### src/rtl/alu_chunked.sv
// Multi-cycle ALU: evaluates a WIDTH-bit op CHUNK bits per clock with a registered carry.
// Optional macro ALU_FLAGS_EN registers zero/carry/overflow flags; when undefined the flag outputs are tied low.
module alu_chunked #(
  parameter int WIDTH = 32,
  parameter int CHUNK = 8
) (
  input  logic             clk,
  input  logic             rst,
  input  logic             in_valid,
  output logic             in_ready,
  input  logic [WIDTH-1:0] a,
  input  logic [WIDTH-1:0] b,
  input  logic [3:0]       op,
  output logic             out_valid,
  input  logic             out_ready,
  output logic [WIDTH-1:0] result,
  output logic             flag_zero,
  output logic             flag_carry,
  output logic             flag_ovf,
  output logic [1:0]       o_dbg_state
);

  // Handshake: a transfer happens on an edge where valid && ready; in_ready is high
  // only in IDLE, out_valid only in DONE, and DONE holds until out_ready.
  localparam int N    = WIDTH / CHUNK;
  localparam int IDXW = (N > 1) ? $clog2(N) : 1;

  localparam logic [3:0] OP_AND = 4'b0000;
  localparam logic [3:0] OP_OR  = 4'b0001;
  localparam logic [3:0] OP_ADD = 4'b0010;
  localparam logic [3:0] OP_SUB = 4'b0110;
  localparam logic [3:0] OP_XOR = 4'b0100;
  localparam logic [3:0] OP_SLT = 4'b0111;
  localparam logic [3:0] OP_NOR = 4'b1100;

  typedef enum logic [1:0] {
    S_IDLE = 2'd0,
    S_BUSY = 2'd1,
    S_DONE = 2'd2
  } state_t;

  state_t            r_state;
  state_t            w_state_next;
  logic [WIDTH-1:0]  r_a;
  logic [WIDTH-1:0]  r_b;
  logic [3:0]        r_op;
  logic              r_carry;
  logic [IDXW-1:0]   r_idx;
  logic [WIDTH-1:0]  r_work;
  logic [WIDTH-1:0]  r_result;

  logic              w_accept;
  logic              w_last;
  logic              w_sub_in;
  logic [CHUNK-1:0]  w_a_ch;
  logic [CHUNK-1:0]  w_b_ch;
  logic [CHUNK:0]    w_add;
  logic              w_cout;
  logic              w_cin_msb;
  logic              w_ovf;
  logic [CHUNK-1:0]  w_chunk_val;
  logic [WIDTH-1:0]  w_work_next;
  logic [WIDTH-1:0]  w_final;

  assign in_ready    = (r_state == S_IDLE);
  assign out_valid   = (r_state == S_DONE);
  assign result      = r_result;
  assign o_dbg_state = r_state;

  assign w_accept = in_valid && in_ready;
  assign w_last   = (r_state == S_BUSY) && (r_idx == IDXW'(N - 1));
  assign w_sub_in = (op == OP_SUB) || (op == OP_SLT);

  assign w_a_ch    = r_a[r_idx*CHUNK +: CHUNK];
  assign w_b_ch    = r_b[r_idx*CHUNK +: CHUNK];
  assign w_add     = {1'b0, w_a_ch} + {1'b0, w_b_ch} + {{CHUNK{1'b0}}, r_carry};
  assign w_cout    = w_add[CHUNK];
  // Sum MSB is a ^ b ^ carry-in, so the carry into the top bit falls out by re-xoring.
  assign w_cin_msb = w_a_ch[CHUNK-1] ^ w_b_ch[CHUNK-1] ^ w_add[CHUNK-1];
  assign w_ovf     = w_cin_msb ^ w_cout;

  always_ff @(posedge clk) begin
    if (rst) r_state <= S_IDLE;
    else     r_state <= w_state_next;
  end

  always_comb begin
    w_state_next = r_state;
    case (r_state)
      S_IDLE: if (w_accept) w_state_next = S_BUSY;
      S_BUSY: if (w_last) w_state_next = S_DONE;
      S_DONE: if (out_ready) w_state_next = S_IDLE;
      default: w_state_next = S_IDLE;
    endcase
  end

  always_comb begin
    w_chunk_val = '0;
    case (r_op)
      OP_AND:                 w_chunk_val = w_a_ch & w_b_ch;
      OP_OR:                  w_chunk_val = w_a_ch | w_b_ch;
      OP_XOR:                 w_chunk_val = w_a_ch ^ w_b_ch;
      OP_NOR:                 w_chunk_val = ~(w_a_ch | w_b_ch);
      OP_ADD, OP_SUB, OP_SLT: w_chunk_val = w_add[CHUNK-1:0];
      default:                w_chunk_val = '0;
    endcase
  end

  always_comb begin
    w_work_next = r_work;
    w_work_next[r_idx*CHUNK +: CHUNK] = w_chunk_val;
  end

  always_comb begin
    w_final = w_work_next;
    if (r_op == OP_SLT) w_final = {{(WIDTH-1){1'b0}}, w_work_next[WIDTH-1] ^ w_ovf};
  end

  always_ff @(posedge clk) begin
    if (rst) begin
      r_a      <= '0;
      r_b      <= '0;
      r_op     <= '0;
      r_carry  <= 1'b0;
      r_idx    <= '0;
      r_work   <= '0;
      r_result <= '0;
    end else if (w_accept) begin
      r_a     <= a;
      r_b     <= w_sub_in ? ~b : b;
      r_op    <= op;
      r_carry <= w_sub_in;
      r_idx   <= '0;
    end else if (r_state == S_BUSY) begin
      r_work  <= w_work_next;
      r_carry <= w_cout;
      if (w_last) begin
        r_idx    <= '0;
        r_result <= w_final;
      end else begin
        r_idx <= r_idx + IDXW'(1);
      end
    end
  end

`ifdef ALU_FLAGS_EN
  logic r_zero;
  logic r_cflag;
  logic r_oflag;
  logic w_arith;
  logic w_legal;

  assign w_arith = (r_op == OP_ADD) || (r_op == OP_SUB) || (r_op == OP_SLT);
  assign w_legal = w_arith || (r_op == OP_AND) || (r_op == OP_OR) ||
                   (r_op == OP_XOR) || (r_op == OP_NOR);

  always_ff @(posedge clk) begin
    if (rst) begin
      r_zero  <= 1'b0;
      r_cflag <= 1'b0;
      r_oflag <= 1'b0;
    end else if (w_last) begin
      r_zero  <= w_legal && (w_final == '0);
      r_cflag <= w_arith && w_cout;
      r_oflag <= w_arith && w_ovf;
    end
  end

  assign flag_zero  = r_zero;
  assign flag_carry = r_cflag;
  assign flag_ovf   = r_oflag;
`else
  assign flag_zero  = 1'b0;
  assign flag_carry = 1'b0;
  assign flag_ovf   = 1'b0;
`endif

endmodule

### config.mk
export PLATFORM = ihp-sg13g2
export DESIGN_NAME = alu_chunked
export DESIGN_NICKNAME = d
export VERILOG_FILES = /design/src/rtl/alu_chunked.sv
export SDC_FILE = /design/constraint.sdc
export NUM_CORES = 1
export LEC_CHECK = 0
export ABC_AREA = 1
export BUFFER_PORTS_ARGS = -buffer_cell sg13g2_buf_2
export CAP_MARGIN = 20
export CORE_ASPECT_RATIO = 0.6
export CORE_MARGIN = 25
export CORE_UTILIZATION = 50
export DETAILED_ROUTE_END_ITERATION = 12
export PLACE_DENSITY_LB_ADDON = 0.12
export SETUP_SLACK_MARGIN = 0.15
export SYNTH_ARGS = -nofsm -noshare
export SYNTH_HDL_FRONTEND = slang
export SYNTH_SLANG_ARGS = --single-unit
export TNS_END_PERCENT = 5
### constraint.sdc
create_clock -name clk -period 1.8 [get_ports clk]
set_input_delay 0.36 -clock clk [delete_from_list [all_inputs] [get_ports clk]]
set_output_delay 0.36 -clock clk [all_outputs]
set_load 0.02 [all_outputs]
==> results.tsv, run 1 <==
metric	value	unit
regToRegSetupSlack	-0.29	ns
via_per_inst	5.33	
p_leak	0.588	µW
wl_metal4	506	µm
pre_cts_ws	-0.258	ns
die_h	173	µm
period_share	1.16	
slowest_stage	dfrbpq_2	
syn-cell-area	0.0126	mm²
relSlewSlack	0.861	
area_growth	35.3	%
ys_top_cells_by_count	a21oi_1, dfrbpq_1, o21ai_1	
drt_iter0_drc	268	
die_area	0.0442	mm²
powerDensity	515	mW/mm²
yosys-top-cells-area	dfrbpq_1, a21oi_1, o21ai_1	
worst-endpoint-required	2.04	ns
hold_buffers	0	
coreArea	0.0247	mm²
drt-total-wl	29000	µm
synthCells	828	
drive_gt1_frac	0.218	
drv_fanout	1	
routedWlPerCell	23.6	µm
total_power	8810	µW
cp-start-kind	register	
clock_sinks	130	
numPlacedInstances	1160	
clk_pin_slew	0.02	ns
crit_family	simple AND/OR/NAND/NOR gates	
tightest_slew	0.348	ns
cp_num_buf_inv	7	
fin_ws	-0.285	ns
dr.pass1.iters	4	
ctsRootBufferMaster	buf_8	
yosysMostFrequentCell	a21oi_1	
synth.distinct_cells	33	
ys.flop_type	dfrbpq_1	
crit_fanout	6	
hold_viol	0	
critPathMaxStageDelay	0.24	ns
cts_buffer_depth	3	
globalplace.congestion	0.522	
placed_area	0.0153	mm²
dieWidth	255	µm
antenna_left	0	
grt_max_degree	17	
htreeDepth	5	
overflow	0	
port_buffers	107	
r2r-start	r_idx[1]	
numCtsBuffers	49	
critPathArrivalTime	2.32	ns
yosys.area.top_type	dfrbpq_1	
num_rows	32	
ys_ff_latch	130	
grt_usage	0.0863	
hp-class	in2reg	
boundaryPins	111	
yosysSeqAreaShare	0.504	
max_freq	0.480	GHz
synth_warnings	1	
hp-start	rst	
yosysTopAreaCellShare	0.504	
status	finished, violations left	
dr_wl_metal3	14600	µm
vias	6530	
grt_pass1_wl	44600	µm
rr_endpoint	result[2]	
slew_viol_final	0	
crit_chain	nor2_2, buf_2, nand2_2, nand2_2, nor2_2, nor2_2, a21oi_2, o21ai_1, nand2_2, buf_1, buf_1, buf_1, buf_1, buf_2, and2_1, a221oi_1, buf_4, nand2_2, o21ai_1, nand2b_1, a21oi_1	
maxUsedRoutingLayer	Metal4	
dp_hpwl	22800	µm
tapCellCount	0	
avgSynthCellArea	15.3	µm²
antenna_cells	0	
fin_cells	1226	
fin_crit	2.09	ns
maxCapViolations	0	
drt-metal2-wl	13900	µm
cts_tree	done	
violations	fanout limit, setup timing	
setup_viol_count_final	46	
end_kind	register	
reg2regPathDepth	21	
postLayoutCellArea	0.0171	mm²
drc	0	
rsz0062_at_grt	yes	
start_util	0.511	
finalClockSkew	0.00905	ns
clk_latency	0.37	ns
peakVddDrop	12.6	mV
layout.nets	1298	
antenna_found_initial	0	
min_path_cells	2	
setup_tns	-8.32	ns
hold_end	result[16]	
crit_type	reg2reg	
grt_pass1_vias	6823	
==> placed cells by master (no fill, tap or decap), types with 4 or more instances in the layout <==
| master | n |
|---|---|
| and2_1 | 6 |
| a221oi_1 | 11 |
| tiehi | 130 |
| buf_16 | 16 |
| a21o_1 | 7 |
| a21oi_1 | 128 |
| a21oi_2 | 10 |
| nor2_1 | 22 |
| buf_8 | 43 |
| nor2_2 | 8 |
| inv_2 | 5 |
| buf_4 | 4 |
| o21ai_1 | 126 |
| inv_1 | 75 |
| nor4_1 | 5 |
| nand2_1 | 74 |
| nand2b_1 | 22 |
| a22oi_1 | 21 |
| buf_1 | 139 |
| nand2_2 | 44 |
| xnor2_1 | 33 |
| buf_2 | 127 |
| dfrbpq_1 | 128 |
| nand3_1 | 20 |
==> per-stage QoR <==
stage | util | hold slack (ns)
CTS | 0.688 | 0.143
detailed placement | 0.618 | 0.280
global placement | 0.618 | 0.279
global route | 0.691 | 0.135
finish | 0.691 | 0.156
floorplan | - | 0.266
==> layout make-up <==
cell class,count,area [µm²]
fill,1229,7630
sequential,130,6370
multi-input combinational,552,5330
timing repair buffer,280,2450
clock buffer,49,1500
tie,133,965
inverter,80,463
clock inverter,2,10.9
==> worst max path at each step <==
stage / from / to / depth (start not counted)
floorplan: r_idx[0] / result[22] / 24
global placement: r_idx[1] / result[14] / 18
detailed placement: r_idx[1] / result[14] / 20
CTS: r_idx[1] / result[14] / 23
global route: r_idx[0] / r_work[2] / 20
finish: r_idx[1] / result[2] / 21
==> per-layer routing <==
layer,global-route usage,up-vias
Metal1,-,3544
Metal2,0.185,2896
Metal3,0.161,90
Metal4,0.00107,0
Metal5,0,-
==> sequential cells by signal, summed over array words and instances, names as in the netlist <==
name	cells
r_work	25
result	32
r_idx	2
r_a	32
o_dbg_state	2
r_b	32
r_carry	1
r_op	4
==> power by group <==
group | switching [µW] | internal, µW
clock network | 1080 | 2630
registers | 83.6 | 4140
logic | 517 | 357
==> kinds of logic (layout without fill, tap and decap cells) <==
| logic type | Yosys count | after routing | synth area share |
|---|---|---|---|
| AOI/OAI and AO/OA | 303 | 303 | 0.228 |
| xor gates and xnor gates | 33 | 33 | 0.0379 |
| buffers and inverters | 144 | 411 | 0.0838 |
| DFF | 130 | 130 | 0.504 |
| other | 2 | 133 | 0.00115 |
| and+or+nand+nor | 216 | 216 | 0.145 |
==> timing repair <==
item / 4_1_cts / 5_1_grt
hold endpoints to repair: 0 / 0
gates resized for setup: 27 / 18
setup buffers: 12 / 3
pin swaps: 13 / 16
endpoints found under the setup margin: 52 / 55
(Power assumes the default switching activity.)
==> run 2, diff against run 1 <==
--- a/config.mk
+++ b/config.mk
@@ -13,7 +13,6 @@
 export CORE_UTILIZATION = 50
 export DETAILED_ROUTE_END_ITERATION = 12
 export PLACE_DENSITY_LB_ADDON = 0.12
-export SETUP_SLACK_MARGIN = 0.15
 export SYNTH_ARGS = -nofsm -noshare
 export SYNTH_HDL_FRONTEND = slang
 export SYNTH_SLANG_ARGS = --single-unit
==> results.tsv, run 2 (synthesis gave the netlist of run 1 again) <==
metric	value	unit
status	finished, violations left	
violations	fanout limit, setup timing	
period_share	1.16	
reg2regPathDepth	24	
rsz0062_at_grt	yes	
drt_iter0_drc	263	
ctsRootBufferMaster	buf_8	
final_cell_mix	buf_1, tiehi, buf_2, dfrbpq_1, o21ai_1	
r2r-start	r_idx[1]	
grt_max_degree	17	
crit_fanout	6	
maxCapViolations	0	
slew_viol_final	0	
max_freq	0.478	GHz
tightest_slew	0.361	ns
overflow	0	
num-fill-cells	1228	
die_area	0.0442	mm²
cts_tree	done	
dr.pass1.iters	4	
tapCellCount	0	
clock_sinks	130	
boundaryPins	111	
final_common_cell	buf_1	
relSlewSlack	0.856	
vias	6510	
rr_endpoint	result[22]	
p_leak	0.585	µW
port_buffers	107	
globalplace.congestion	0.522	
powerDensity	514	mW/mm²
numPlacedInstances	1160	
critPathLaunch	r_idx[1]	
hp-start	rst	
clk_pin_slew	0.02	ns
fin_cells	1228	
min_path_cells	2	
peakVddDrop	13.0	mV
num_rows	32	
drive_gt1_frac	0.224	
setup_tns	-9.03	ns
use_metal2	0.185	
whs	0.154	ns
seq_area	0.00637	mm²
area_growth	35.8	%
htreeDepth	5	
antenna_cells	0	
drt-total-wl	29000	µm
cts_buffer_depth	3	
grt_use_metal4	0.00107	
grt_pass1_wl	44600	µm
hold_viol	0	
drc	0	
drv_fanout	1	
coreArea	0.0247	mm²
antenna_left	0	
routedWlPerCell	23.6	µm
hold_end	result[16]	
gr-usage-metal3	0.161	
regToRegSetupSlack	-0.29	ns
setup_viol_count_final	46	
cp-start-kind	register	
hold_buffers	0	
crit_type	reg2reg	
die_h	173	µm
end_kind	register	
via_per_inst	5.30	
clk_latency	0.37	ns
grt_usage	0.0863	
grt_pass1_vias	6825	
dieWidth	255	µm
worst-endpoint-required	2.04	ns
hp-class	in2reg	
start_util	0.511	
fin_ws	-0.290	ns
numCtsBuffers	49	
dp_hpwl	22800	µm
layout.nets	1300	
multi_input_area	0.00535	mm²
fin_crit	2.09	ns
finalClockSkew	0.00842	ns
critPathArrivalTime	2.33	ns
antenna_found_initial	0	
grt-busiest-layer	Metal2	
## run 2: changes by cell type in the layout (fill, tap and decap cells not counted)
| cell | change |
|---|---|
| buf_2 | +1 |
| nand2_2 | +2 |
| nand2_1 | -2 |
| a21oi_1 | -3 |
| a21oi_2 | +3 |
| buf_1 | -1 |
| buf_8 | +2 |
## run 2: final cells by class
| type | count | area share |
|---|---|---|
| Clock buffer | 49 | 0.0876 |
| Multi-Input combinational cell | 552 | 0.312 |
| Timing Repair Buffer | 282 | 0.146 |
| Clock inverter | 2 | 0.000634 |
| Sequential cell | 130 | 0.371 |
| Tie cell | 133 | 0.0562 |
| Inverter | 80 | 0.0269 |
## run 2: power breakdown
| part | total, µW | switching, µW | internal, µW |
|---|---|---|---|
| clock network | 3710 | 1080 | 2630 |
| logic | 889 | 521 | 368 |
| registers | 4220 | 83.4 | 4140 |
| total | 8820 | 1680 | 7140 |
## run 2: per-layer routing
| metal | up-vias | wire length [µm] |
|---|---|---|
| Metal5 | - | 0 |
| Metal4 | 0 | 535 |
| Metal3 | 85 | 14600 |
| Metal2 | 2877 | 13900 |
| Metal1 | 3548 | - |
## run 2: what timing repair did
| item | 4_1_cts | 5_1_grt |
|---|---|---|
| pin swaps | 11 | 17 |
| gates cloned | 0 | 0 |
| endpoints found under the setup margin | 47 | 52 |
| hold endpoints to repair | 0 | 0 |
| resized for setup | 27 | 27 |
| setup buffers | 12 | 6 |
## run 2: worst max-delay path by stage
stage / to / slack, ns
2_1_floorplan: result[22] / -0.009
5_1_grt: result[22] / -0.42
3_5_place_dp: result[14] / -0.26
4_1_cts: result[14] / -0.25
3_3_place_gp: result[14] / -0.18
6_report: result[22] / -0.29
## run 2: stage by stage
| step | cell area [µm²] | setup WS, ns | utilization | power [µW] |
|---|---|---|---|---|
| after CTS | 17000 | -0.246 | 0.688 | 8800 |
| after floorplan | 13600 | -0.00913 | - | 4730 |
| after global routing | 17200 | -0.421 | 0.694 | 9120 |
| after detailed placement | 15300 | -0.258 | 0.618 | 5050 |
| final | 17200 | -0.290 | 0.694 | 8820 |
| after global placement | 15300 | -0.184 | 0.618 | 5040 |
## run 2: worst max-delay path: stages, from the launching register on
cell and delay [ns]:
dfrbpq_2 0.24, nor2_2 0.10, buf_4 0.11, buf_8 0.07
nand2_2 0.06, nand2_2 0.05, nor2_2 0.05, nor2_2 0.06
a21oi_2 0.04, o21ai_1 0.14, nand2_2 0.08, nand2_2 0.05
nand2_2 0.06, nand2_2 0.04, nand2_2 0.05, nand2_2 0.03
nand2_2 0.06, nand2_2 0.04, nand2_2 0.06, and3_1 0.09
nor3_2 0.17, nand2_1 0.09, o21ai_1 0.06, nand2b_1 0.11
a21oi_1 0.06
==> run 3, diff against run 2 <==
==> constraint.sdc (replaced) <==
create_clock -name clk -period 1.8 [get_ports clk]
set_input_delay 0.18 -clock clk [delete_from_list [all_inputs] [get_ports clk]]
set_output_delay 0.18 -clock clk [all_outputs]
set_load 0.02 [all_outputs]
==> results.tsv, run 3 (synthesis gave the netlist of run 1 again) <==
metric	value	unit
status	finished, violations left	
violations	fanout limit, setup timing	
drt_iter0_drc	244	
dp_hpwl	22800	µm
cp-start-kind	register	
overflow	0	
drive_gt1_frac	0.205	
rr_endpoint	result[15]	
peakVddDrop	21.0	mV
crit_fanout	6	
drv_fanout	1	
coreArea	0.0247	mm²
clock_sinks	130	
antenna_left	0	
area_growth	34.2	%
end_kind	register	
whs	0.0178	ns
cts_tree	done	
antenna_cells	0	
antenna_found_initial	0	
worst-endpoint-required	2.03	ns
switching_power	1670	µW
min_path_cells	3	
wl_metal4	582	µm
vias	6519	
cp_num_buf_inv	4	
die_h	173	µm
drt-total-wl	28800	µm
intPower	7120	µW
dr_wl_metal3	14800	µm
slew_viol_final	0	
port_buffers	107	
globalplace.congestion	0.516	
regToRegSetupSlack	-0.37	ns
switching_share	0.190	
p_leak	0.590	µW
fin_ws	-0.375	ns
boundaryPins	111	
routedWlPerCell	23.5	µm
die_area	0.0442	mm²
via_per_inst	5.32	
seq_power_share	0.479	
cts_buffer_depth	3	
numCtsBuffers	49	
total_power	8800	µW
grt_max_degree	17	
start_util	0.511	
reg2regPathDepth	27	
relSlewSlack	0.879	
drt-metal2-wl	13400	µm
rsz0062_at_grt	yes	
tapCellCount	0	
setup_viol_count_final	40	
postLayoutCellArea	0.0170	mm²
p_comb_frac	0.097	
placed_area	0.0151	mm²
hp-class	in2reg	
dieWidth	255	µm
num-fill-cells	1254	
hold_end	r_a[19]	
clk_latency	0.37	ns
crit_type	reg2reg	
tightest_slew	0.303	ns
powerDensity	519	mW/mm²
htreeDepth	5	
r2r-start	r_idx[1]	
layout.nets	1295	
grt_pass1_vias	6931	
critPathMaxStageDelay	0.26	ns
max_freq	0.460	GHz
drc	0	
cp_common_cell	nand2_2	
maxCapViolations	0	
grt_usage	0.0864	
crit_family	simple AND/OR/NAND/NOR gates	
fin_crit	2.17	ns
dr.pass1.iters	4	
hp-start	a[19]	
clk_pin_slew	0.02	ns
critPathArrivalTime	2.40	ns
grt_pass1_wl	44700	µm
slowest_stage	dfrbpq_2	
final_cell_mix	buf_1, a21oi_1, tiehi	
num_rows	32	
ctsRootBufferMaster	buf_8	
finalClockSkew	0.00961	ns
clock_power_share	0.424	
hold_viol	0	
final_common_cell	buf_1	
period_share	1.21	
run 3: layout make-up:
cell class / instances / area (µm²) / area share
multi-input cells: 552 / 5300 / 0.312
flip-flops and latches: 130 / 6370 / 0.376
tie cells: 133 / 965 / 0.0569
clock buffers: 51 / 1520 / 0.0895
inverters: 80 / 461 / 0.0272
clock inverters: 2 / 10.9 / 0.000642
repair buffers: 277 / 2330 / 0.138
run 3: power groups by stage:
| stage | clock network (µW) | registers (µW) | logic [µW] |
|---|---|---|---|
| finish | 3730 | 4220 | 853 |
| global placement | 0 | 4250 | 779 |
| detailed placement | 0 | 4250 | 788 |
| global route | 3890 | 4230 | 953 |
| floorplan | 0 | 4210 | 517 |
| CTS | 3750 | 4220 | 826 |
run 3: worst reg2reg max path: cells and delay by family, from the launching register on:
kind / cells / stage delay, ns
buffers and inverters: 4 / 0.32
AO/OA/AOI/OAI: 3 / 0.30
flip-flops: 1 / 0.26
AND/OR/NAND/NOR: 20 / 1.18
run 3: timing repair:
action                                 in CTS  in global routing
endpoints found under the hold margin       1                  0
gates cloned                                0                  0
pin swaps                                  13                 12
resized for setup                          23                 12
setup buffers                              13                  3
setup endpoints to repair                  47                 52
hold buffers                                1                  0
run 3: how the worst max path moves through the flow:
| stage | slack, ns | from | to | depth (start not counted) |
|---|---|---|---|---|
| after detailed placement | -0.26 | r_idx[1] | result[14] | 23 |
| final | -0.37 | r_idx[1] | result[15] | 27 |
| after floorplan | -0.009 | r_idx[0] | result[22] | 24 |
| after CTS | -0.27 | r_idx[1] | result[14] | 24 |
| after global placement | -0.22 | r_idx[1] | result[14] | 22 |
| after global routing | -0.46 | r_idx[1] | result[7] | 26 |
run 3: per-layer routing:
metal   part of all wire  vias to the layer above  GRT usage
Metal1                 -                     3547          -
Metal3              0.51                      103      0.164
Metal2              0.47                     2869      0.182
Metal5                 0                        -          0
Metal4             0.020                        0          0
run 3: through the flow:
stage | TNS (ns) | util | cells | setup slack (ns)
after floorplan | -0.0312 | - | 959 | -0.00913
after global placement | -4.79 | 0.612 | 1155 | -0.220
after detailed placement | -6.31 | 0.612 | 1155 | -0.261
after CTS | -5.98 | 0.683 | 1222 | -0.274
after global routing | -13.62 | 0.686 | 1225 | -0.459
final | -8.19 | 0.686 | 1225 | -0.375
